[src/rtl/echo_sim.sv]
// Ultrasonic ranging responder: qualifies a trig pulse, waits a fixed burst delay,
// then drives echo high for a programmed number of microseconds.
//
//   state      | meaning
//   -----------+-----------------------------------------------------------
//   ST_IDLE    | waiting for a synced trig rise
//   ST_TRIG_HI | trig high, measuring its width in us ticks
//   ST_DELAY   | burst delay between trig fall and echo rise
//   ST_ECHO    | echo driven high for the latched width
//   ST_GUARD   | dead time after echo fall, trig rises are ignored
module echo_sim #(
   parameter int TRIG_MIN_US = 10,
   parameter int DLY_US      = 250,
   parameter int ECHO_MAX_US = 38000,
   parameter int GUARD_US    = 10000,
   parameter int CW          = 16
) (
   input  logic          clk_sys,
   input  logic          rst_n,
   input  logic          pluse_us,
   input  logic          trig,
   input  logic [CW-1:0] cfg_echo_us,
   output logic          echo,
   output logic          busy,
   output logic          trig_ign
);

   localparam logic [CW-1:0] TRIG_MIN_C = CW'(TRIG_MIN_US);
   localparam logic [CW-1:0] DLY_C      = CW'(DLY_US);
   localparam logic [CW-1:0] ECHO_MAX_C = CW'(ECHO_MAX_US);
   localparam logic [CW-1:0] GUARD_C    = CW'(GUARD_US);
   localparam logic [CW-1:0] CNT_MAX    = {CW{1'b1}};
   localparam logic [CW-1:0] CNT_ONE    = CW'(1);

   typedef enum logic [2:0] {
      ST_IDLE    = 3'd0,
      ST_TRIG_HI = 3'd1,
      ST_DELAY   = 3'd2,
      ST_ECHO    = 3'd3,
      ST_GUARD   = 3'd4
   } state_t;

   state_t        state;
   state_t        state_nxt;
   logic          trig_s1;
   logic          trig_s2;
   logic          trig_s3;
   logic          trig_rise;
   logic          trig_fall;
   logic [CW-1:0] tcnt;
   logic [CW-1:0] tcnt_nxt;
   logic [CW-1:0] tcnt_inc;
   logic [CW-1:0] dcnt;
   logic [CW-1:0] dcnt_nxt;
   logic [CW-1:0] dcnt_dec;
   logic          dcnt_tc;
   logic [CW-1:0] w_lat;
   logic [CW-1:0] w_nxt;
   logic [CW-1:0] w_sel;
   logic          ign_nxt;

   assign trig_rise = trig_s2 & ~trig_s3;
   assign trig_fall = ~trig_s2 & trig_s3;

   // The trig width counter saturates; the phase down-counter stops at zero.
   assign tcnt_inc = (pluse_us && (tcnt != CNT_MAX)) ? tcnt + CNT_ONE : tcnt;
   assign dcnt_dec = (pluse_us && (dcnt != '0)) ? dcnt - CNT_ONE : dcnt;

   // A zero load (e.g. no guard time) terminates the phase on the next edge.
   assign dcnt_tc  = (dcnt == '0) || (pluse_us && (dcnt == CNT_ONE));

   assign w_sel = ((cfg_echo_us == '0) || (cfg_echo_us > ECHO_MAX_C)) ? ECHO_MAX_C : cfg_echo_us;

   assign busy = (state != ST_IDLE) && (state != ST_TRIG_HI);

   always_ff @(posedge clk_sys) begin
      if (!rst_n) begin
         state    <= ST_IDLE;
         trig_s1  <= 1'b0;
         trig_s2  <= 1'b0;
         trig_s3  <= 1'b0;
         tcnt     <= '0;
         dcnt     <= '0;
         w_lat    <= '0;
         echo     <= 1'b0;
         trig_ign <= 1'b0;
      end else begin
         state    <= state_nxt;
         trig_s1  <= trig;
         trig_s2  <= trig_s1;
         trig_s3  <= trig_s2;
         tcnt     <= tcnt_nxt;
         dcnt     <= dcnt_nxt;
         w_lat    <= w_nxt;
         echo     <= (state_nxt == ST_ECHO);
         trig_ign <= ign_nxt;
      end
   end

   always_comb begin
      state_nxt = state;
      tcnt_nxt  = tcnt;
      dcnt_nxt  = dcnt;
      w_nxt     = w_lat;
      ign_nxt   = 1'b0;
      case (state)
         ST_IDLE: begin
            if (trig_rise) begin
               tcnt_nxt  = '0;
               state_nxt = ST_TRIG_HI;
            end
         end
         ST_TRIG_HI: begin
            // A tick coincident with the fall still counts toward the width.
            tcnt_nxt = tcnt_inc;
            if (trig_fall) begin
               if (tcnt_inc >= TRIG_MIN_C) begin
                  w_nxt     = w_sel;
                  dcnt_nxt  = DLY_C;
                  state_nxt = ST_DELAY;
               end else begin
                  ign_nxt   = 1'b1;
                  state_nxt = ST_IDLE;
               end
            end
         end
         ST_DELAY: begin
            ign_nxt = trig_rise;
            if (dcnt_tc) begin
               dcnt_nxt  = w_lat;
               state_nxt = ST_ECHO;
            end else begin
               dcnt_nxt = dcnt_dec;
            end
         end
         ST_ECHO: begin
            ign_nxt = trig_rise;
            if (dcnt_tc) begin
               dcnt_nxt  = GUARD_C;
               state_nxt = ST_GUARD;
            end else begin
               dcnt_nxt = dcnt_dec;
            end
         end
         ST_GUARD: begin
            ign_nxt = trig_rise;
            if (dcnt_tc) begin
               dcnt_nxt  = '0;
               state_nxt = ST_IDLE;
            end else begin
               dcnt_nxt = dcnt_dec;
            end
         end
         default: begin
            dcnt_nxt  = '0;
            state_nxt = ST_IDLE;
         end
      endcase
   end

endmodule

[config.mk]
export PLATFORM = ihp-sg13g2
export DESIGN_NAME = echo_sim
export DESIGN_NICKNAME = d
export VERILOG_FILES = /design/src/rtl/echo_sim.sv
export SDC_FILE = /design/constraint.sdc
export NUM_CORES = 1
export LEC_CHECK = 0
export ABC_AREA = 1
export BUFFER_PORTS_ARGS = -buffer_cell sg13g2_buf_2
export CAP_MARGIN = 10
export CORE_UTILIZATION = 60
export CTS_CLUSTER_DIAMETER = 40
export CTS_CLUSTER_SIZE = 7
export DETAILED_ROUTE_END_ITERATION = 10
export PLACE_DENSITY_LB_ADDON = 0.15
export SYNTH_ARGS = -nofsm -noshare
export SYNTH_HDL_FRONTEND = slang
export SYNTH_SLANG_ARGS = --single-unit
[constraint.sdc]
create_clock -name clk_sys -period 4.5 [get_ports clk_sys]
set_input_delay 0.675 -clock clk_sys [delete_from_list [all_inputs] [get_ports clk_sys]]
set_output_delay 0.675 -clock clk_sys [all_outputs]
set_load 0.01 [all_outputs]
== After elaboration in Yosys (flattened, before gate mapping) ==
Cells that the tools add are included.

* Add/subtract/negate cells: 2
* $lt $le $gt $ge: 2
* Equality and inequality tests: 11
* Multiplexer cells: 21
* Bitwise logic cells: 5
* Reduce and logical (&&, ||, !) cells: 16

{| class="wikitable"
|+ Operators by type and width
! kind !! count
|-
| $mux W16 || 9
|-
| $pmux W16 S5 || 1
|-
| $logic_not A16 Y1 || 2
|-
| $pmux W16 S2 || 1
|-
| $add A16 B1 Y16 const B || 1
|-
| $eq A16 B1 Y1 const B || 1
|-
| $ge A16 B4 Y1 const B || 1
|-
| $gt A16 B16 Y1 const B || 1
|-
| $ne A16 B16 Y1 const B || 1
|-
| $reduce_bool A16 Y1 || 1
|-
| $sub A16 B1 Y16 const B || 1
|-
| $mux W3 || 5
|-
| $pmux W3 S5 || 1
|-
| $eq A3 B2 Y1 const B || 3
|-
| $ne A2 B2 Y1 const B || 3
|-
| $reduce_and A3 Y1 || 2
|-
| $logic_and A1 B1 Y1 || 4
|-
| $eq A3 B1 Y1 const B || 1
|-
| $eq A3 B3 Y1 const B || 1
|-
| $logic_not A3 Y1 || 1
|-
| $ne A3 B1 Y1 const B || 1
|-
| $not A1 Y1 || 3
|-
| $reduce_bool A3 Y1 || 1
|-
| $reduce_or A3 Y1 || 1
|-
| other kinds (7) || 10
|}

* Flip-flop bits (word level): 56
* Input port bits: 20
* Output and inout port bits: 3
* Logic and storage cells: 66

== Longest topological paths before layout ==
Gate-level depths: netlist of the first run.

* Word-level depth: 8
* Depth in mapped cells: 18
* Depth with buffers taken out: 16

== Least setup slack after synthesis of the first run ==
No wires, ideal clock.

* Path type: input -> register
* Start point: input port pluse_us
* End point: register w_lat[1]
* Setup time: 0.126 ns
* Arrival time: 1.714 ns
* Data required time: 4.374 ns
* Slack: 2.660 ns
* Stages: 17
* Buffers on the path: 2
* Path through: inv_1 -> nor2_2 -> inv_1 -> nor3_1 -> nor2_1 -> nor2_1 -> nand3_1 -> nor2b_1 -> nand2_1 -> nor2_2 -> nand2_1 -> nand2_2 -> buf_8 -> inv_4 -> buf_8 -> nor2_1 -> nor3_1

* Cells in the longest elaborated chain, start to end: 4

{| class="wikitable"
|+ Ends and longest elaborated chain
! element !! RTL line !! RTL
|-
| start: declaration || 20 || <nowiki>input logic pluse_us,</nowiki>
|-
| $logic_and A1 B1 Y1 || 66 || <nowiki>assign tcnt_inc = (pluse_us && (tcnt != CNT_MAX)) ? tcnt + CNT_ONE : tcnt;</nowiki>
|-
| $mux W16 || 66 ||
|-
| $ge A16 B4 Y1 || 117 || <nowiki>if (tcnt_inc >= TRIG_MIN_C) begin</nowiki>
|-
| $reduce_and A3 Y1 (no line) || - ||
|-
| end signal: assignment || 94 || <nowiki>w_lat <= w_nxt;</nowiki>
|-
| end: declaration || 57 || <nowiki>logic [CW-1:0] w_lat;</nowiki>
|}

Every way passes these cells.
A chain may end at the register's enable or synchronous reset.

== Worst setup path in the final report of the first run ==
* Start point: input port pluse_us
* End point: register dcnt[8]

* Cells in the longest elaborated chain, start to end: 5
* Elaborated cells on any way between the ends: 13
* Those cells by class: order compare (1); eq/ne (1); mux (6); reduce/logical (5)

{| class="wikitable"
|+ Ends and longest elaborated chain
! element !! RTL line !! RTL
|-
| $logic_and A1 B1 Y1 || 66 ||
|-
| $mux W16 || 66 ||
|-
| $ge A16 B4 Y1 || 117 ||
|-
| $ne A2 B2 Y1 (no line) || - ||
|-
| $reduce_and A3 Y1 (no line) || - ||
|-
| end signal: assignment || 93 || <nowiki>dcnt <= dcnt_nxt;</nowiki>
|-
| end: declaration || 53 || <nowiki>logic [CW-1:0] dcnt;</nowiki>
|}

Several ways; a longest one is shown, not always the timed one.

==> results of run 1 <==
cell families (layout without fill, tap and decap cells):
group / after synthesis / count (layout) / synth area share (%)
simple gates: 289 / 289 / 38.9
buf+inv: 66 / 101 / 7.25
compound gates: 63 / 63 / 9.28
flops: 56 / 56 / 42.7
xor+xnor: 8 / 8 / 1.81
other cells: 1 / 56 / 0.113
final cells by class:
type	instances	area [µm²]	share of cell area [%]
tie cells	56	406	5.71
inverters	49	279	3.92
flip-flops and latches	56	2740	38.5
clock buffers	9	131	1.83
multi-input cells	360	3210	45.1
repair buffers	43	352	4.94
where the power goes:
part	switching [mW]	internal (mW)	total, mW
Combinational	0.0311	0.0150	0.0461
Sequential	0.00154	0.673	0.675
Clock	0.100	0.0738	0.174
Total	0.133	0.762	0.895
synth_stat cells (all sizes together), types with 2 or more instances:
library cell | count | share of area [%]
a21o | 2 | 0.40
a21oi | 44 | 6.2
a221oi | 2 | 0.45
a22oi | 4 | 0.68
buf | 17 | 2.9
dfrbpq | 56 | 43
inv | 49 | 4.3
nand2 | 105 | 13
nand2b | 18 | 2.8
nand3 | 43 | 6.1
nand4 | 6 | 1.0
nor2 | 72 | 9.4
nor2b | 12 | 1.8
nor3 | 25 | 3.6
nor4 | 5 | 1.0
o21ai | 11 | 1.6
xnor2 | 8 | 1.8
worst reg2reg max path, stage delays in order (launching register included):
cell	delay (ps)
dfrbpq_1	250
nand3_1	120
nor2_2	120
nand3_1	170
nand2_1	80
nor2_2	80
nand2_1	80
nand2b_2	60
nand2_1	50
nand2_1	100
nor2_2	80
nand3_1	220
nand2_2	210
inv_4	50
buf_1	180
nor2_2	80
nor2_1	50
registers in the layout (all words and copies together), names as in the netlist:
signal and count:
dcnt 16, echo 1, state 3, tcnt 16
trig_ign 1, trig_s1 1, trig_s2 1, trig_s3 1
w_lat 16
per-stage QoR:
step | cell area [µm²] | worst slack [ps]
5_1_grt | 7120 | 2120
3_3_place_gp | 6990 | 2160
2_1_floorplan | 6830 | 2660
4_1_cts | 7120 | 2360
6_report | 7120 | 2310
3_5_place_dp | 6990 | 2110
routing by layer:
layer	vias up	wire, µm
Metal5	-	0
Metal4	0	345
Metal3	53	5430
Metal2	1405	5120
Metal1	1733	-
cell usage in the layout (no fill, tap or decap), types with 10 or more instances in the layout:
master    instances
nand3_1          43
nand2b_1         15
tiehi            56
nand2_2          12
inv_1            46
nand2_1          93
buf_2            22
o21ai_1          11
nor2b_1          10
nor2_2           22
nor3_1           24
dfrbpq_1         56
a21oi_1          44
buf_1            21
nor2_1           50
worst max path at each step:
stage | cells past startpoint | startpoint | slack, ps | end
after global placement | 17 | pluse_us | 2160 | dcnt[14]$_SDFFE_PN0P_
after CTS | 16 | pluse_us | 2360 | dcnt[8]$_SDFFE_PN0P_
after detailed placement | 16 | pluse_us | 2110 | dcnt[8]$_SDFFE_PN0P_
final | 17 | pluse_us | 2310 | dcnt[8]$_SDFFE_PN0P_
after floorplan | 17 | pluse_us | 2660 | w_lat[1]$_SDFFE_PN0P_
after global routing | 17 | pluse_us | 2120 | dcnt[14]$_SDFFE_PN0P_
==> metrics.txt, run 1 <==
status completed; Max Cap Viol 0; Die H about 140 µm; Endpoint, Worst Hold trig_s2$_SDFF_PN0_; sequential fraction of the synthesis area 42.7%; number of buffers inserted to repair setup after CTS 0; worst hold path class reg -> reg; Largest delay share family, worst path simple AND/OR/NAND/NOR gates; Worst Hold Depth 2; Data arrival, critical path 2310 ps; final WL 10.9 mm; CTS clk-pin slew, worst paths 50 ps; Power Dens Cells approximately 130 mW/mm²; number of synthesized register bits 56; Initial DRT Pass Iterations 4; die area 0.0192 mm²; final hold vios 0; Num CTS Buffers 9; r2r worst-path depth 16; final net count 595; Final ANT Viol Nets 0; placed cell count between 500 and 600; Worst R2R End dcnt[8]$_SDFFE_PN0P_; Hold-fix buffers, CTS 0; worst hold margin 263 ps; vias in the first global route 3263; IO Pins 23; max-slew violations 0; Req. time, crit path approximately 4600 ps; Setup TNS Final 0 ps; CP Cell Sequence buf_2 > inv_1 > nor2_2 > inv_1 > nor3_1 > nor2_1 > nor2_1 > nand3_1 > nor2b_1 > nand2_1 > nor2_2 > nand3_1 > nand2_2 > inv_4 > buf_1 > nor2_2 > nor2_1; Clock Latency Late Sink between 200 and 250 ps; Worst-Margin Slew approximately 290 ps; routed len/inst 19.0 µm; routed vias 3191; Netlist cell types 31; core area 0.0105 mm²; vias per cell 5.57; CP max-delay cell nand3_1; Top Usage Layer GRT Metal2; setup violators final 0; Die Wd 139 µm; largest net degree at the start of global routing 9; P_leak about 240 nW; WP buf/inv 5; TritonCTS clock tree built; # rows 27; Tmin final 2190 ps; H-tree depth 3; Mapped Area 0.00643 mm²; layout filler cell count 557; Pwr Total 895 µW; Non-Filler Instances 573; initial antenna violation count 0; hold_sp trig_s1$_SDFF_PN0_; DRC errors left 0; grt Metal3 use ~14%; GR Overflow Total 0; unrepaired setup endpoints after global routing false; TritonCTS Sinks 56; Metal2 usage between 15 and 20%; maximum VDD drop 1640 µV; CP endpoint kind flip-flop; initial DRC count between 200 and 250; All-Layer GR Usage under 10%; worst r2r src tcnt[0]$_SDFFE_PN0P_; count of synthesis-stage warnings from yosys 1; root buffer cell buf_4; Slew headroom 88.5%; crit path max fanout 8; max incr delay on CP 220 ps; first-pass GRT wire length 18.1 mm; tap cells 0; max-fanout violation count 0; input/output buffers 22; reg2reg setup slack approximately 2400 ps; Final Cycle Share 48.6%; critical path class in -> reg; Syn Area/Cell ~13 µm²; post-cts sizing count 0; Clock Path Buffers 2; predominant post-synthesis flop cell dfrbpq_1; share of layout cells above drive strength 1 13.1%; Starting Density 61.0%; GP Congestion 0.525; Antenna Diode Count 0; Startpoint Class input port; cell count after synthesis roughly 480; Max Clock Freq 0.457 GHz; synth-to-layout area growth 10.8%; Metal4 global-route usage 0%; hpwl dp approximately 8.8 mm; Layout Skew 4.86 ps; final core occ 67.6%
No activity file was read; power rests on OpenSTA's default activity.
==> run 2: changes to the inputs <==
clock period = 2.14 ns   (was 4.5 ns; I/O delays follow)
==> run 2 against run 1 <==
Clock skew grew 4.3 ps; non-clock buffer count rose by 6; count of clock-buffer cells in the layout stayed put; worst hold slack got worse by 27 ps; largest cell class unchanged.
==> metrics.txt, run 2 (synthesized netlist as in run 1, its figures left out) <==
status completed; Clock Latency Late Sink roughly 230 ps; CP Cell Sequence nand2_2 > nor3_2 > nand3_1 > nand2_1 > nor2_2 > nand2_1 > nand2b_2 > nand2_1 > nand2_1 > nor2_2 > nand3_1 > nand2_2 > inv_4 > buf_1 > nor2_2 > nor2_1; Power Dens Cells 264 mW/mm²; # rows 27; unrepaired setup endpoints after global routing false; Req. time, crit path 2260 ps; most frequent cells in the layout nand2_1 (93), dfrbpq_1 (56), tiehi (56); core area 0.0105 mm²; Worst-Margin Slew 278 ps; Max Cap Viol 0; Initial DRT Pass Iterations 5; Setup TNS Final 0 ps; die area 0.0192 mm²; Starting Density 61.0%; vias in the first global route ~3300; DRC errors left 0; Die H ~140 µm; Hold-fix buffers, CTS 0; largest net degree at the start of global routing 9; max-fanout violation count 0; synth-to-layout area growth 11.5%; Startpoint Class flip-flop; Slew headroom 88.9%; routed len/inst 19.7 µm; Layout Skew 9.12 ps; TritonCTS clock tree built; register area 0.00274 mm²; Regs by FF count dcnt: 16 flops, tcnt: 16 flops, w_lat: 16 flops; Final ANT Viol Nets 0; hpwl dp 9.17 mm; final WL 11.4 mm; Final Cycle Share 88.5%; Largest delay share family, worst path simple AND/OR/NAND/NOR gates; CTS clk-pin slew, worst paths 60 ps; Die Wd 139 µm; max-slew violations 0; vias per cell 5.55; setup violators final 0; max incr delay on CP 240 ps; Pwr Total 1.89 mW; multi-input logic area approximately 0.0032 mm²; final net count 601; reg2reg setup slack 250 ps; P_leak 228 nW; CP endpoint kind flip-flop; initial antenna violation count 0; Tmin final 1890 ps; TritonCTS Sinks 56; root buffer cell buf_4; GR Overflow Total 0; H-tree depth 3; Clock Path Buffers 2; crit path max fanout 8; most frequent CP cell nand2_1; layout filler cell count around 590; Antenna Diode Count 0; final hold vios 0; CP max-delay cell dfrbpq_1; initial DRC count 154; first-pass GRT wire length 19.3 mm; input/output buffers 22; IO Pins 23; Max Clock Freq roughly 0.53 GHz; tap cells 0; WP buf/inv 2; routed vias 3216; critical path class reg -> reg; commonest non-fill, non-tap cell in the layout nand2_1; share of layout cells above drive strength 1 13.0%; GP Congestion 0.522; maximum VDD drop 4570 µV; worst hold path class in -> reg; Num CTS Buffers 9; Data arrival, critical path 2010 ps; All-Layer GR Usage about 8.5%
run 2: cell types whose count changed in the layout (fill, tap and decap cells not counted):
| cell | before | now |
|---|---|---|
| buf_1 | 21 | 27 |
run 2: cell type report:
class | instances | area share, %
Sequential cell | 56 | 38.3
Inverter | 49 | 3.90
Clock buffer | 9 | 1.82
Timing Repair Buffer | 49 | 5.52
Multi-Input combinational cell | 360 | 44.8
Tie cell | 56 | 5.67
run 2: power by group:
part           internal [mW]  switching [mW]
registers               1.42         0.00310
clock network          0.156           0.219
logic                 0.0319          0.0667
total                   1.60           0.289
run 2: metrics by stage:
step,cells,utilization (%),area [µm²],hold slack [ps],setup WS (ps)
floorplan,538,-,6830,241,654
global placement,566,66.5,7010,271,255
detailed placement,566,66.5,7010,277,178
CTS,575,67.8,7140,216,241
global route,579,68.0,7170,215,32.1
finish,579,68.0,7170,236,246
run 2: what timing repair did:
action,in CTS,in global routing
endpoints found under the hold margin,0,0
setup buffers,0,4
setup endpoints to repair,0,3
resized for setup,0,0
run 2: tightest hold or removal path, stage by stage:
cell and delay (ps):
buf_2 60, nand2_1 30, inv_1 20
run 2: per-layer routing:
| layer | routed length, µm | global-route usage [%] | vias up |
|---|---|---|---|
| Metal5 | 52 | 0 | - |
| Metal4 | 321 | 0 | 4 |
| Metal2 | 5710 | 20.8 | 1404 |
| Metal1 | - | - | 1758 |
| Metal3 | 5310 | 14.1 | 50 |
run 2: worst paths after layout:
| kind | start | end | cells after the start |
|---|---|---|---|
| max | tcnt[6]$_SDFFE_PN0P_ | dcnt[13]$_SDFFE_PN0P_ | 16 |
| min | trig | trig_s1$_SDFF_PN0_ | 3 |
| max reg2reg | tcnt[6]$_SDFFE_PN0P_ | dcnt[13]$_SDFFE_PN0P_ | 16 |
| min reg2reg | trig_s2$_SDFF_PN0_ | trig_s3$_SDFF_PN0_ | 2 |
==> run 3: changes to the inputs <==
GPL_TIMING_DRIVEN = 0   (was default)
==> run 3 against run 2 <==
Critical path depth up 3; largest cell class unchanged; clock skew down 2.9 ps; utilization up 1.3 points; count of clock-buffer cells in the layout unchanged; sequential power about the same; worst setup slack worse by 48 ps; sequential share of layout area down 0.64 points; sequential cell count unchanged; highest routed layer unchanged; clock power down 1%; cell count up 1.2%; non-clock buffer count up 7.
==> metrics.txt, run 3 (synthesized netlist as in run 1, its figures left out) <==
status completed; Max Clock Freq 0.515 GHz; layout filler cell count between 500 and 600; H-tree depth 3; Clock Latency Late Sink between 200 and 250 ps; Worst R2R End w_lat[1]$_SDFFE_PN0P_; initial antenna violation count 0; Clock Path Buffers 2; hpwl dp 9.65 mm; Critical Path Start tcnt[10]$_SDFFE_PN0P_; P_leak 224 nW; final net count 608; share of layout cells above drive strength 1 15.0%; max incr delay on CP 220 ps; initial DRC count 195; maximum VDD drop between 2000 and 2500 µV; Startpoint Class flip-flop; routed len/inst between 20 and 25 µm; WP buf/inv 5; Max Cap Viol 0; routed vias 3378; Req. time, crit path 2250 ps; TritonCTS Sinks 56; worst setup margin about 200 ps; vias per cell 5.76; core area 0.0105 mm²; Final ANT Viol Nets 0; unrepaired setup endpoints after global routing false; Data arrival, critical path 2050 ps; reg2reg setup slack a little under 200 ps; CP endpoint kind flip-flop; pre-CTS setup slack -209 ps; Die H 139 µm; final hold vios 0; # rows 27; largest net degree at the start of global routing 9; Final Cycle Share 90.7%; Largest delay share family, worst path simple AND/OR/NAND/NOR gates; GP Congestion 0.532; Initial DRT Pass Iterations 4; Worst-Margin Slew 300 ps; tap cells 0; worst hold path class in -> reg; most frequent CP cell nand2_1; synth-to-layout area growth 13.7%; CP Depth 19; DRC errors left 0; worst r2r src tcnt[10]$_SDFFE_PN0P_; most frequent cells in the layout nand2_1 (92), tiehi (56), dfrbpq_1 (52); CP Cell Sequence nand2_1 > nor3_2 > nand2_2 > nor2b_2 > nand2_1 > nand2_1 > nand3_1 > nor2b_1 > nand2_1 > nor2_2 > nand2_2 > nand2_2 > buf_8 > buf_4 > inv_4 > buf_8 > buf_4 > nor2_1 > nor3_1; vias in the first global route 3342; crit path max fanout 8; r2r worst-path depth 19; critical path class reg -> reg; setup violators final 0; TritonCTS clock tree built; input/output buffers 21; final WL 12.0 mm; Slew headroom 88.0%; Layout Skew about 6.2 ps; register area approximately 0.0028 mm²; Die Wd 139 µm; first-pass GRT wire length 19.4 mm; Starting Density between 60% and 70%; Num CTS Buffers 9; max-slew violations 0; Tmin final 1940 ps; CP max-delay cell dfrbpq_1; root buffer cell buf_4; Critical Path Sink w_lat[1]$_SDFFE_PN0P_; Antenna Diode Count 0; GR Overflow Total 0; Setup TNS Final 0 ps; All-Layer GR Usage 8.71%; Power Dens Cells roughly 260 mW/mm²; max-fanout violation count 0; die area 0.0192 mm²; Regs by FF count dcnt: 16 flops, tcnt: 16 flops, w_lat: 16 flops; commonest non-fill, non-tap cell in the layout nand2_1; CTS clk-pin slew, worst paths roughly 50 ps; hold_sp trig; multi-input logic area 0.00322 mm²; worst hold margin 241 ps; IO Pins 23
[run 3: cell types whose count changed in the layout (fill, tap and decap cells not counted), sizes merged]
cell  delta
buf      +7
[run 3: area by class of cell]
type / count / area share, %
clock buffer: 9 / 1.79
multi-input combinational: 360 / 44.0
buffer: 17 / 2.56
tie: 56 / 5.56
sequential: 56 / 37.6
inverter: 49 / 3.82
timing repair buffer: 39 / 4.64
[run 3: worst reg2reg max path: stages, from the launching register on]
cell and delay (ps):
dfrbpq_1 220, nand2_1 110, nor3_2 130, nand2_2 100, nor2b_2 90, nand2_1 100
nand2_1 60, nand3_1 90, nor2b_1 80, nand2_1 90, nor2_2 90, nand2_2 80
nand2_2 50, buf_8 70, buf_4 120, inv_4 50, buf_8 80, buf_4 100
nor2_1 80, nor3_1 50
[run 3: worst min path at each step]
stage | end | slack (ps) | cells past startpoint
finish | trig_s1$_SDFF_PN0_ | 240 | 3
global route | trig_s1$_SDFF_PN0_ | 220 | 3
CTS | trig_s1$_SDFF_PN0_ | 230 | 3
detailed placement | trig_s2$_SDFF_PN0_ | 250 | 2
global placement | trig_s2$_SDFF_PN0_ | 250 | 2
floorplan | trig_s2$_SDFF_PN0_ | 240 | 2
[run 3: layer usage]
metal   routed length, µm  vias to the layer above  GRT usage [%]
Metal5                 12                        -              0
Metal4                701                        3              0
Metal3               5530                      135           14.2
Metal2               5780                     1474           21.6
Metal1                  -                     1766              -
[run 3: metrics by stage]
stage | util, % | cell area, µm² | std cells | total power, mW
after global routing | 69.4 | 7310 | 586 | 1.95
after global placement | 66.6 | 7020 | 559 | 1.53
final | 69.4 | 7310 | 586 | 1.89
after floorplan | - | 6830 | 538 | 1.50
after detailed placement | 67.8 | 7140 | 576 | 1.54
after CTS | 69.1 | 7280 | 585 | 1.90
[run 3: what timing repair did]
action | in CTS | in global routing
gates resized for setup | 2 | 9
pin swaps | 0 | 4
hold buffers | 0 | 0
setup buffers | 0 | 1
endpoints found under the setup margin | 12 | 20
gates cloned | 0 | 0
[run 3: report_power, final]
part | switching (mW) | internal [mW]
sequential | 0.00291 | 1.42
clock | 0.214 | 0.155
combinational | 0.0715 | 0.0341
total | 0.289 | 1.61
